### src/rtl/move_committer.sv
// Move committer: snapshots a candidate board from the updater, scans it
// against the committed board, then commits or rejects the move.
// Ports:
//   clk_in, rst_in (sync, active-high)
//   board_ready, next_board, move_in        candidate move from the updater
//   board_bus, turn                         committed position
//   busy, commit_pulse, reject_pulse        progress and outcome strobes
//   black_captures, white_captures          saturating capture totals
// Optional feature macro: KO_CHECK_EN (simple ko rejection via hist_board).
module move_committer (
    input  logic                  clk_in,
    input  logic                  rst_in,
    input  logic                  board_ready,
    input  logic [1:0][8:0][8:0]  next_board,
    input  logic [7:0]            move_in,
    output logic [1:0][8:0][8:0]  board_bus,
    output logic                  turn,
    output logic                  busy,
    output logic                  commit_pulse,
    output logic                  reject_pulse,
    output logic [7:0]            black_captures,
    output logic [7:0]            white_captures
);

    typedef enum logic [1:0] {
        IDLE,
        SCAN,
        DECIDE,
        REPORT
    } state_t;

    state_t state;
    state_t state_next;

    logic [1:0][8:0][8:0] snap;
    logic [3:0]           mv_row;
    logic [3:0]           mv_col;
    logic                 mv_in_range;
    logic                 mv_occupied;
    logic                 mv_placed;
    logic [6:0]           scan_idx;
    logic [3:0]           scan_row;
    logic [3:0]           scan_col;
    logic [6:0]           cap_cnt;
    logic                 accept_q;

    logic                 take_move;
    logic                 accept;
    logic                 ko_hit;
    logic [1:0]           mover;
    logic [1:0]           opponent;
    logic [1:0]           bus_cell;
    logic [1:0]           snap_cell;
    logic                 at_move;

    function automatic logic [1:0] cell_of(
        input logic [1:0][8:0][8:0] b,
        input logic [3:0]           r,
        input logic [3:0]           c
    );
        return {b[1][r][c], b[0][r][c]};
    endfunction

    function automatic logic [7:0] sat_add(
        input logic [7:0] a,
        input logic [6:0] b
    );
        logic [8:0] s;
        s = {1'b0, a} + {2'b00, b};
        return s[8] ? 8'hFF : s[7:0];
    endfunction

    assign mover     = {turn, ~turn};
    assign opponent  = {~turn, turn};
    assign bus_cell  = cell_of(board_bus, scan_row, scan_col);
    assign snap_cell = cell_of(snap, scan_row, scan_col);
    assign at_move   = (scan_row == mv_row) && (scan_col == mv_col);

`ifdef KO_CHECK_EN
    logic [1:0][8:0][8:0] hist_board;
    logic                 ko_match;
    logic [1:0]           hist_cell;

    assign hist_cell = cell_of(hist_board, scan_row, scan_col);
    assign ko_hit    = ko_match;

    // hist_board holds the position just before the latest commit; a
    // snapshot identical to it would recreate that position (simple ko).
    always_ff @(posedge clk_in) begin
        if (rst_in) begin
            hist_board <= '0;
            ko_match   <= 1'b0;
        end else begin
            if (take_move) begin
                ko_match <= 1'b1;
            end else if (state == SCAN && snap_cell != hist_cell) begin
                ko_match <= 1'b0;
            end
            if (state == DECIDE && accept) begin
                hist_board <= board_bus;
            end
        end
    end
`else
    assign ko_hit = 1'b0;
`endif

    always_ff @(posedge clk_in) begin
        if (rst_in) begin
            state <= IDLE;
        end else begin
            state <= state_next;
        end
    end

    always_comb begin
        state_next = state;
        take_move  = 1'b0;
        accept     = 1'b0;
        case (state)
            IDLE: begin
                if (board_ready) begin
                    state_next = SCAN;
                    take_move  = 1'b1;
                end
            end
            SCAN: begin
                if (scan_idx == 7'd80) begin
                    state_next = DECIDE;
                end
            end
            DECIDE: begin
                state_next = REPORT;
                accept     = mv_in_range && !mv_occupied &&
                             mv_placed && !ko_hit;
            end
            REPORT: begin
                state_next = IDLE;
            end
            default: begin
                state_next = IDLE;
            end
        endcase
    end

    assign busy         = (state != IDLE);
    assign commit_pulse = (state == REPORT) && accept_q;
    assign reject_pulse = (state == REPORT) && !accept_q;

    always_ff @(posedge clk_in) begin
        if (rst_in) begin
            board_bus      <= '0;
            turn           <= 1'b0;
            black_captures <= 8'd0;
            white_captures <= 8'd0;
            snap           <= '0;
            mv_row         <= 4'd0;
            mv_col         <= 4'd0;
            mv_in_range    <= 1'b0;
            mv_occupied    <= 1'b0;
            mv_placed      <= 1'b0;
            scan_idx       <= 7'd0;
            scan_row       <= 4'd0;
            scan_col       <= 4'd0;
            cap_cnt        <= 7'd0;
            accept_q       <= 1'b0;
        end else begin
            if (take_move) begin
                snap        <= next_board;
                mv_row      <= move_in[7:4];
                mv_col      <= move_in[3:0];
                mv_in_range <= (move_in[7:4] <= 4'd8) &&
                               (move_in[3:0] <= 4'd8);
                mv_occupied <= 1'b0;
                mv_placed   <= 1'b0;
                scan_idx    <= 7'd0;
                scan_row    <= 4'd0;
                scan_col    <= 4'd0;
                cap_cnt     <= 7'd0;
            end

            if (state == SCAN) begin
                // Opponent stone on the committed board, gone in the
                // snapshot: removed by this move.
                if (bus_cell == opponent && snap_cell == 2'b00) begin
                    cap_cnt <= cap_cnt + 7'd1;
                end
                // The move cell is checked as the scan passes it; an
                // out-of-range move never matches and stays rejected.
                if (at_move) begin
                    mv_occupied <= (bus_cell != 2'b00);
                    mv_placed   <= (snap_cell == mover);
                end
                if (scan_idx != 7'd80) begin
                    scan_idx <= scan_idx + 7'd1;
                    if (scan_col == 4'd8) begin
                        scan_col <= 4'd0;
                        scan_row <= scan_row + 4'd1;
                    end else begin
                        scan_col <= scan_col + 4'd1;
                    end
                end
            end

            if (state == DECIDE) begin
                accept_q <= accept;
                if (accept) begin
                    board_bus <= snap;
                    turn      <= ~turn;
                    if (turn) begin
                        white_captures <= sat_add(white_captures, cap_cnt);
                    end else begin
                        black_captures <= sat_add(black_captures, cap_cnt);
                    end
                end
            end
        end
    end

endmodule
### config.mk
export PLATFORM = asap7
export DESIGN_NAME = move_committer
export DESIGN_NICKNAME = d
export VERILOG_FILES = /design/src/rtl/move_committer.sv
export SDC_FILE = /design/constraint.sdc
export NUM_CORES = 1
export LEC_CHECK = 0
export BUFFER_PORTS_ARGS = -buffer_cell BUFx2_ASAP7_75t_R
export CORE_UTILIZATION = 52
export CORNER = TC
export DETAILED_ROUTE_END_ITERATION = 10
export PLACE_DENSITY = 0.81
export SLEW_MARGIN = 20
export SYNTH_ARGS = -nofsm -noshare
export SYNTH_HDL_FRONTEND = slang
export SYNTH_SLANG_ARGS = --single-unit
### constraint.sdc
# times in ps, capacitances in fF
create_clock -name clk_in -period 460 [get_ports clk_in]
set_clock_uncertainty 10 [all_clocks]
set_input_delay 138 -clock clk_in [delete_from_list [all_inputs] [get_ports clk_in]]
set_output_delay 138 -clock clk_in [all_outputs]
set_load 2 [all_outputs]
==> metrics, run 1 <==
status complete, but fails checks; failing checks setup timing; R2R cell count 13; endpoint type of the worst setup path flip-flop; Via density 8.25; Sink Count 377; non-filler cells, final 2,770; Worst Tran Pin Value 225 ps; min-delay worst type flip-flop to flip-flop; cell count after placement 2,702; MaxCap Viol Count 0; maximum fanout along the worst path 8; Starting Density 52.7%; Max H-tree Level 1; via count 22,800; Pleak 340 nW; TritonCTS Buffers 21; Core Region 530 um^2; Max Buffers Root-to-Sink 3; nets 2,768; hold_sp scan_idx[6]; Total GRT Usage 13.7%; synthesized flop and latch total 377; die area 634 um^2; Post-Syn Area 279 um^2; worst r2r src scan_row[0]; drt wl/cell 2.76 um; fraction of layout cells with a size suffix above 1 42.5%; VDD IR max 0.00289 V; R2R Path End cap_cnt[1]; first-pass GRT wire length 11,200 um; Post-DP HPWL 5600 um; sequential area share after synthesis 39.3%; Die Height 25.2 um; GP Congestion 0.613; Buffers on Ports 354; io pins 355; Post-Syn Nets 2,476; Slew Viols, Final 0; startpoint types flip-flop; DRT iter0 DRCs 894; unrepaired setup endpoints after global routing yes; Worst-Skew Late Latency 97 ps; post-place setup slack -15.2 ps; Required @ worst endpoint 527 ps; min setup slack post-route -16.5 ps; antenna viol nets, final 0; worst hold path stage count 2; Cell Pwr Density 6630 mW/mm^2; max_slew headroom 29.7%; min Tclk post-route 477 ps; gate count of the mapped netlist 2,293; Setup-failing EPs final 7; DRT Pass-1 Iters 5; num rows 85; Die Span X 25.2 um; Yosys warnings 1; Avg Cell Area, Syn 0.122 um^2; ys flop type DFFHQNx1; Fmax achieved 2.10 GHz; largest net degree at the start of global routing 126; crit path kind flip-flop to flip-flop; Async SR Flop Fraction 0%; Final period util 104%; clk slew on worst S/H paths 17 ps; Synth cell types 40; DRT Wirelength 7630 um; placed inst area 304 um^2; CTS root buffer BUFx8; Total Power 2.12 mW; diode count 0; vias in the first global route 20,300; Congestion Overflow GR 0; CTS tree built; final hold vios 0; post-route cell area 320 um^2; Layout area overhead 14.4%; drc violations 0; worst reg-to-reg setup slack -17 ps; Arr. time, crit path 544 ps; Hold EP scan_idx[6]
layer usage:
layer  global-route usage, %  share of wire [%]  routed length (um)
M5                      2.92                3.5                 271
M2                      32.6                 35                2650
M7                    0.0614              0.039                   3
M6                     0.118               0.14                  11
M3                      27.2                 47                3600
M4                      3.86                 14                1090
layout make-up:
type	instances	area [um^2]
clock buffers	28	7.52
clock inverters	10	1.44
fillers	2647	211
inverters	379	16.7
multi-input cells	1335	138
flip-flops and latches	377	110
well taps	170	4.96
repair buffers	471	41.5
cell usage in the layout (no fill, tap or decap), types with 5 or more instances in the layout:
cell      Yosys  routed
AND2x2       95      91
AND3x1       25      24
AND5x1        5       5
AO21x1      108     107
AO221x1      22      22
AO222x2       6       6
AO32x1        6       6
AOI211x1     13      13
AOI21x1      11      11
AOI22x1       6       6
BUFx10        0       6
BUFx12f       0      17
BUFx16f       0      18
BUFx2       178     356
BUFx3        14      64
BUFx4f        1       7
BUFx6f       10      25
DFFHQNx1    377     376
FAx1         10      10
INVx1       376     374
INVx3         0       5
NAND2x1     258     256
NOR2x1       26      26
OA211x2     417     417
OA21x2       27      27
OAI21x1       8       8
OR2x2        20      20
OR3x1       225     225
OR4x1         5       5
XOR2x2        8       8
kinds of logic after synthesis:
logic type / share of synthesized area (%)
simple gates: 21.2
compound gates: 26.3
buf+inv: 11.6
flops: 39.3
fa+ha+maj: 0.918
xor+xnor: 0.574
report_power, final:
group	switching [mW]	internal (mW)
logic	0.164	0.160
clock network	0.359	0.357
registers	0.0334	1.05
stage by stage:
step / setup TNS, ps / utilization [%] / hold slack [ps]
floorplan: 0 / - / 53.8
global placement: -22.8 / 57.4 / 55.5
detailed placement: -67.0 / 57.4 / 55.8
CTS: -39.2 / 59.7 / 56.5
global route: -138 / 60.3 / 59.4
finish: -87.2 / 60.3 / 57.5
synth_stat cells, types with 3 or more instances:
library cell    n  area share, %
OR5x1           4           0.17
DFFHQNx1      377             39
AO32x1          6           0.25
OR4x1           5           0.18
OA21x2         27           0.99
OA211x2       417             17
BUFx6f         10           0.52
FAx1           10           0.73
OR3x1         225            7.0
INVx2           3          0.063
AND4x1          4           0.15
AND3x1         25           0.78
AOI221x1        4           0.29
AND5x1          5           0.21
OR2x2          20           0.63
INVx1         376            5.9
BUFx3          14           0.44
AO221x1        22            1.1
OAI21x1         8           0.33
AOI211x1       13           0.81
NOR2x1         26           0.81
BUFx2         178            4.6
AO222x2         6           0.38
OA222x2         3           0.19
NAND2x1       258            8.1
MAJx2           4           0.19
AO22x1          4           0.19
XOR2x2          8           0.46
AOI22x1         6           0.31
AO21x1        108            3.4
AND2x2         95            3.0
AOI21x1        11           0.46
state kept, by name, summed over array words and instances, names as in the netlist:
signal,flops
cap_cnt,7
scan_row,4
snap,162
scan_idx,7
black_captures,8
mv_col,4
mv_in_range,1
accept_q,1
state,2
white_captures,8
scan_col,4
board_bus,162
mv_placed,1
turn,1
mv_row,4
mv_occupied,1
critical path, cell delays in order (launching register included):
cell	delay (ps)
DFFHQNx3	70
BUFx6f	25
BUFx12f	20
BUFx12f	21
NAND2x1	8
OA211x2	37
OR3x1	34
AND3x1	19
OR5x1	43
OA211x2	39
NOR3x1	26
AO22x2	39
AND5x1	44
OR3x1	18
worst max path at each step:
stage,startpoint,to,cells after the start
6_report,scan_row[0],cap_cnt[1],13
5_1_grt,scan_row[0],cap_cnt[4],16
4_1_cts,scan_row[0],cap_cnt[2],12
3_5_place_dp,scan_row[0],cap_cnt[1],12
3_3_place_gp,scan_row[0],cap_cnt[1],12
2_1_floorplan,scan_row[0],cap_cnt[3],13
timing repair:
action,4_1_cts,5_1_grt
gates cloned,4,8
endpoints found under the setup margin,6,9
setup buffers,11,6
pin swaps,14,15
gates resized for setup,30,26
hold buffers,0,0
No activity file was read; power rests on OpenSTA's default activity.
==> run 2: changes to the inputs <==
--- a/config.mk
+++ b/config.mk
@@ -9,6 +9,7 @@
 export CORE_UTILIZATION = 52
 export CORNER = TC
 export DETAILED_ROUTE_END_ITERATION = 10
+export GPL_TIMING_DRIVEN = 0
 export PLACE_DENSITY = 0.81
 export SLEW_MARGIN = 20
 export SYNTH_ARGS = -nofsm -noshare
==> constraint.sdc (replaced) <==
# times in ps, capacitances in fF
create_clock -name clk_in -period 460 [get_ports clk_in]
set_clock_uncertainty 10 [all_clocks]
set_input_delay 23 -clock clk_in [delete_from_list [all_inputs] [get_ports clk_in]]
set_output_delay 23 -clock clk_in [all_outputs]
set_load 2 [all_outputs]
==> metrics, run 2 (synthesis gave the netlist of run 1 again) <==
CTS root buffer BUFx8 (unchanged); DRT Wirelength 9510 um (was 7630 um); worst hold path stage count 5 (was 2); Largest regs board_bus (162), snap (162) (unchanged); family with the most delay on the worst path compound AO/OA/AOI/OAI gates (was simple AND/OR/NAND/NOR gates); final core utilization 66.9% (was 60.3%); Layout area overhead 27.0% (was 14.4%); Max Buffers Root-to-Sink 3 (unchanged); Starting Density 52.7% (unchanged); Cell Pwr Density 6300 mW/mm^2 (was 6630 mW/mm^2); Worst Tran Pin Value 104 ps (was 225 ps); crit path kind flip-flop to flip-flop (unchanged); largest net degree at the start of global routing 26 (was 126); min-delay worst type input pin to flip-flop (was flip-flop to flip-flop); diode count 0 (unchanged); clk slew on worst S/H paths 22 ps (was 17 ps); CP cell instances INVx2 > BUFx4f > BUFx4f > AO21x1 > AOI211x1 > OR5x1 > OA211x2 > OR2x2 > AO22x2 > BUFx6f > OA211x2 > OR3x1 (was BUFx6f > BUFx12f > BUFx12f > NAND2x1 > OA211x2 > OR3x1 > AND3x1 > OR5x1 > OA211x2 > NOR3x1 > AO22x2 > AND5x1 > OR3x1); Core Region 530 um^2 (unchanged); WP depth 12 (was 13); Total GRT Usage 17.2% (was 13.7%); Hold Slack 0.679 ps (was 57.5 ps); vias in the first global route 23,900 (was 20,300); Via density 8.03 (was 8.25); Sink Count 377 (unchanged); first-pass GRT wire length 13,600 um (was 11,200 um); number of fill cells 2,607 (was 2,647); slowest CP cell DFFHQNx1 (was DFFHQNx3); endpoint type of the worst setup path flip-flop (unchanged); num rows 85 (unchanged); max_slew headroom 67.6% (was 29.7%); Setup-failing EPs final 8 (was 7); Worst-Skew Late Latency 95 ps (was 97 ps); worst path bufs/invs 4 (was 3); GP Congestion 0.682 (was 0.613); cell count after placement 2,817 (was 2,702); unrepaired setup endpoints after global routing yes (unchanged); VDD IR max 0.00372 V (was 0.00289 V); maximum fanout along the worst path 10 (was 8); antenna viol nets, final 0 (unchanged); startpoint types flip-flop (unchanged); CTS tree built (unchanged); DRT Pass-1 Iters 7 (was 5); Max H-tree Level 1 (unchanged); nets 3,303 (was 2,768); Post-DP HPWL 7000 um (was 5600 um); min setup slack post-route -37.5 ps (was -16.5 ps); R2R cell count 12 (was 13); TNS Setup -204 ps (was -87.2 ps); fraction of layout cells with a size suffix above 1 52.3% (was 42.5%); non-filler cells, final 3,302 (was 2,770); DRT iter0 DRCs 931 (was 894); Fmax achieved 2.01 GHz (was 2.10 GHz); TritonCTS Buffers 21 (unchanged); Total Power 2.23 mW (was 2.12 mW); Arr. time, crit path 571 ps (was 544 ps); most frequent cells in the layout 949 x BUFx2, 417 x OA211x2, 376 x DFFHQNx1, 375 x INVx1, 256 x NAND2x1 (was 417 x OA211x2, 376 x DFFHQNx1, 374 x INVx1, 356 x BUFx2, 256 x NAND2x1); Buffers on Ports 354 (unchanged); Congestion Overflow GR 0 (unchanged); io pins 355 (unchanged); status complete, but fails checks (unchanged); Slew Viols, Final 0 (unchanged); final hold vios 0 (unchanged); Die Height 25.2 um (unchanged); MaxCap Viol Count 0 (unchanged); failing checks setup timing (unchanged); Die Span X 25.2 um (unchanged); Pleak 369 nW (was 340 nW); drt wl/cell 2.88 um (was 2.76 um); via count 26,500 (was 22,800); max incr delay on CP 76 ps (was 70 ps); Final period util 108% (was 104%); drc violations 0 (unchanged); min Tclk post-route 497 ps (was 477 ps); Required @ worst endpoint 534 ps (was 527 ps); die area 634 um^2 (unchanged); commonest non-fill, non-tap cell in the layout BUFx2 (was OA211x2)
[run 2: through the flow]
stage | worst slack [ps] | area [um^2]
global route | -35.1 | 355
detailed placement | -38.8 | 310
CTS | -19.4 | 354
finish | -37.5 | 355
floorplan | 15.8 | 279
global placement | -38.7 | 310
[run 2: power breakdown]
part | leakage (nW) | switching, mW | internal, mW | total (mW)
Combinational | 272 | 0.193 | 0.216 | 0.410
Clock | 13.6 | 0.356 | 0.386 | 0.742
Sequential | 83.8 | 0.0359 | 1.05 | 1.08
Total | 369 | 0.586 | 1.65 | 2.23
[run 2: layout make-up]
cell class | count | area, um^2 | area share, %
Multi-Input combinational cell | 1334 | 137 | 38.7
Tap cell | 170 | 4.96 | 1.40
Timing Repair Buffer | 804 | 59.2 | 16.7
Clock inverter | 7 | 0.889 | 0.251
Buffer | 203 | 17.6 | 4.97
Clock buffer | 28 | 8.16 | 2.30
Inverter | 379 | 16.6 | 4.69
Sequential cell | 377 | 110 | 31.0
[run 2: path summary, 6_finish.rpt]
path | slack [ps] | end | startpoint
max reg2reg | -37 | cap_cnt[2] | scan_row[0]
min reg2reg | 57 | scan_idx[6] | scan_idx[6]
max | -37 | cap_cnt[2] | scan_row[0]
min | 0.7 | snap[134] | next_board[134]
[run 2: worst min-delay path, stage by stage]
cell and delay (ps):
BUFx2 13, BUFx2 16, BUFx2 16, OR3x1 13, OA211x2 22
[run 2: what timing repair did]
action,4_1_cts,5_1_grt
gates cloned,4,1
endpoints found under the setup margin,8,17
hold buffers,430,0
setup buffers,12,3
hold endpoints to repair,179,0
gates resized for setup,52,12
pin swaps,17,9
[run 2: per-layer routing]
layer / vias up / GRT usage, % / wire, um
M1: 9418 / - / -
M2: 13800 / 37.6 / 2850
M3: 2870 / 35.4 / 4540
M4: 443 / 5.53 / 1620
M5: 15 / 5.21 / 474
M6: 8 / 0.0197 / 6
M7: - / 0.377 / 23
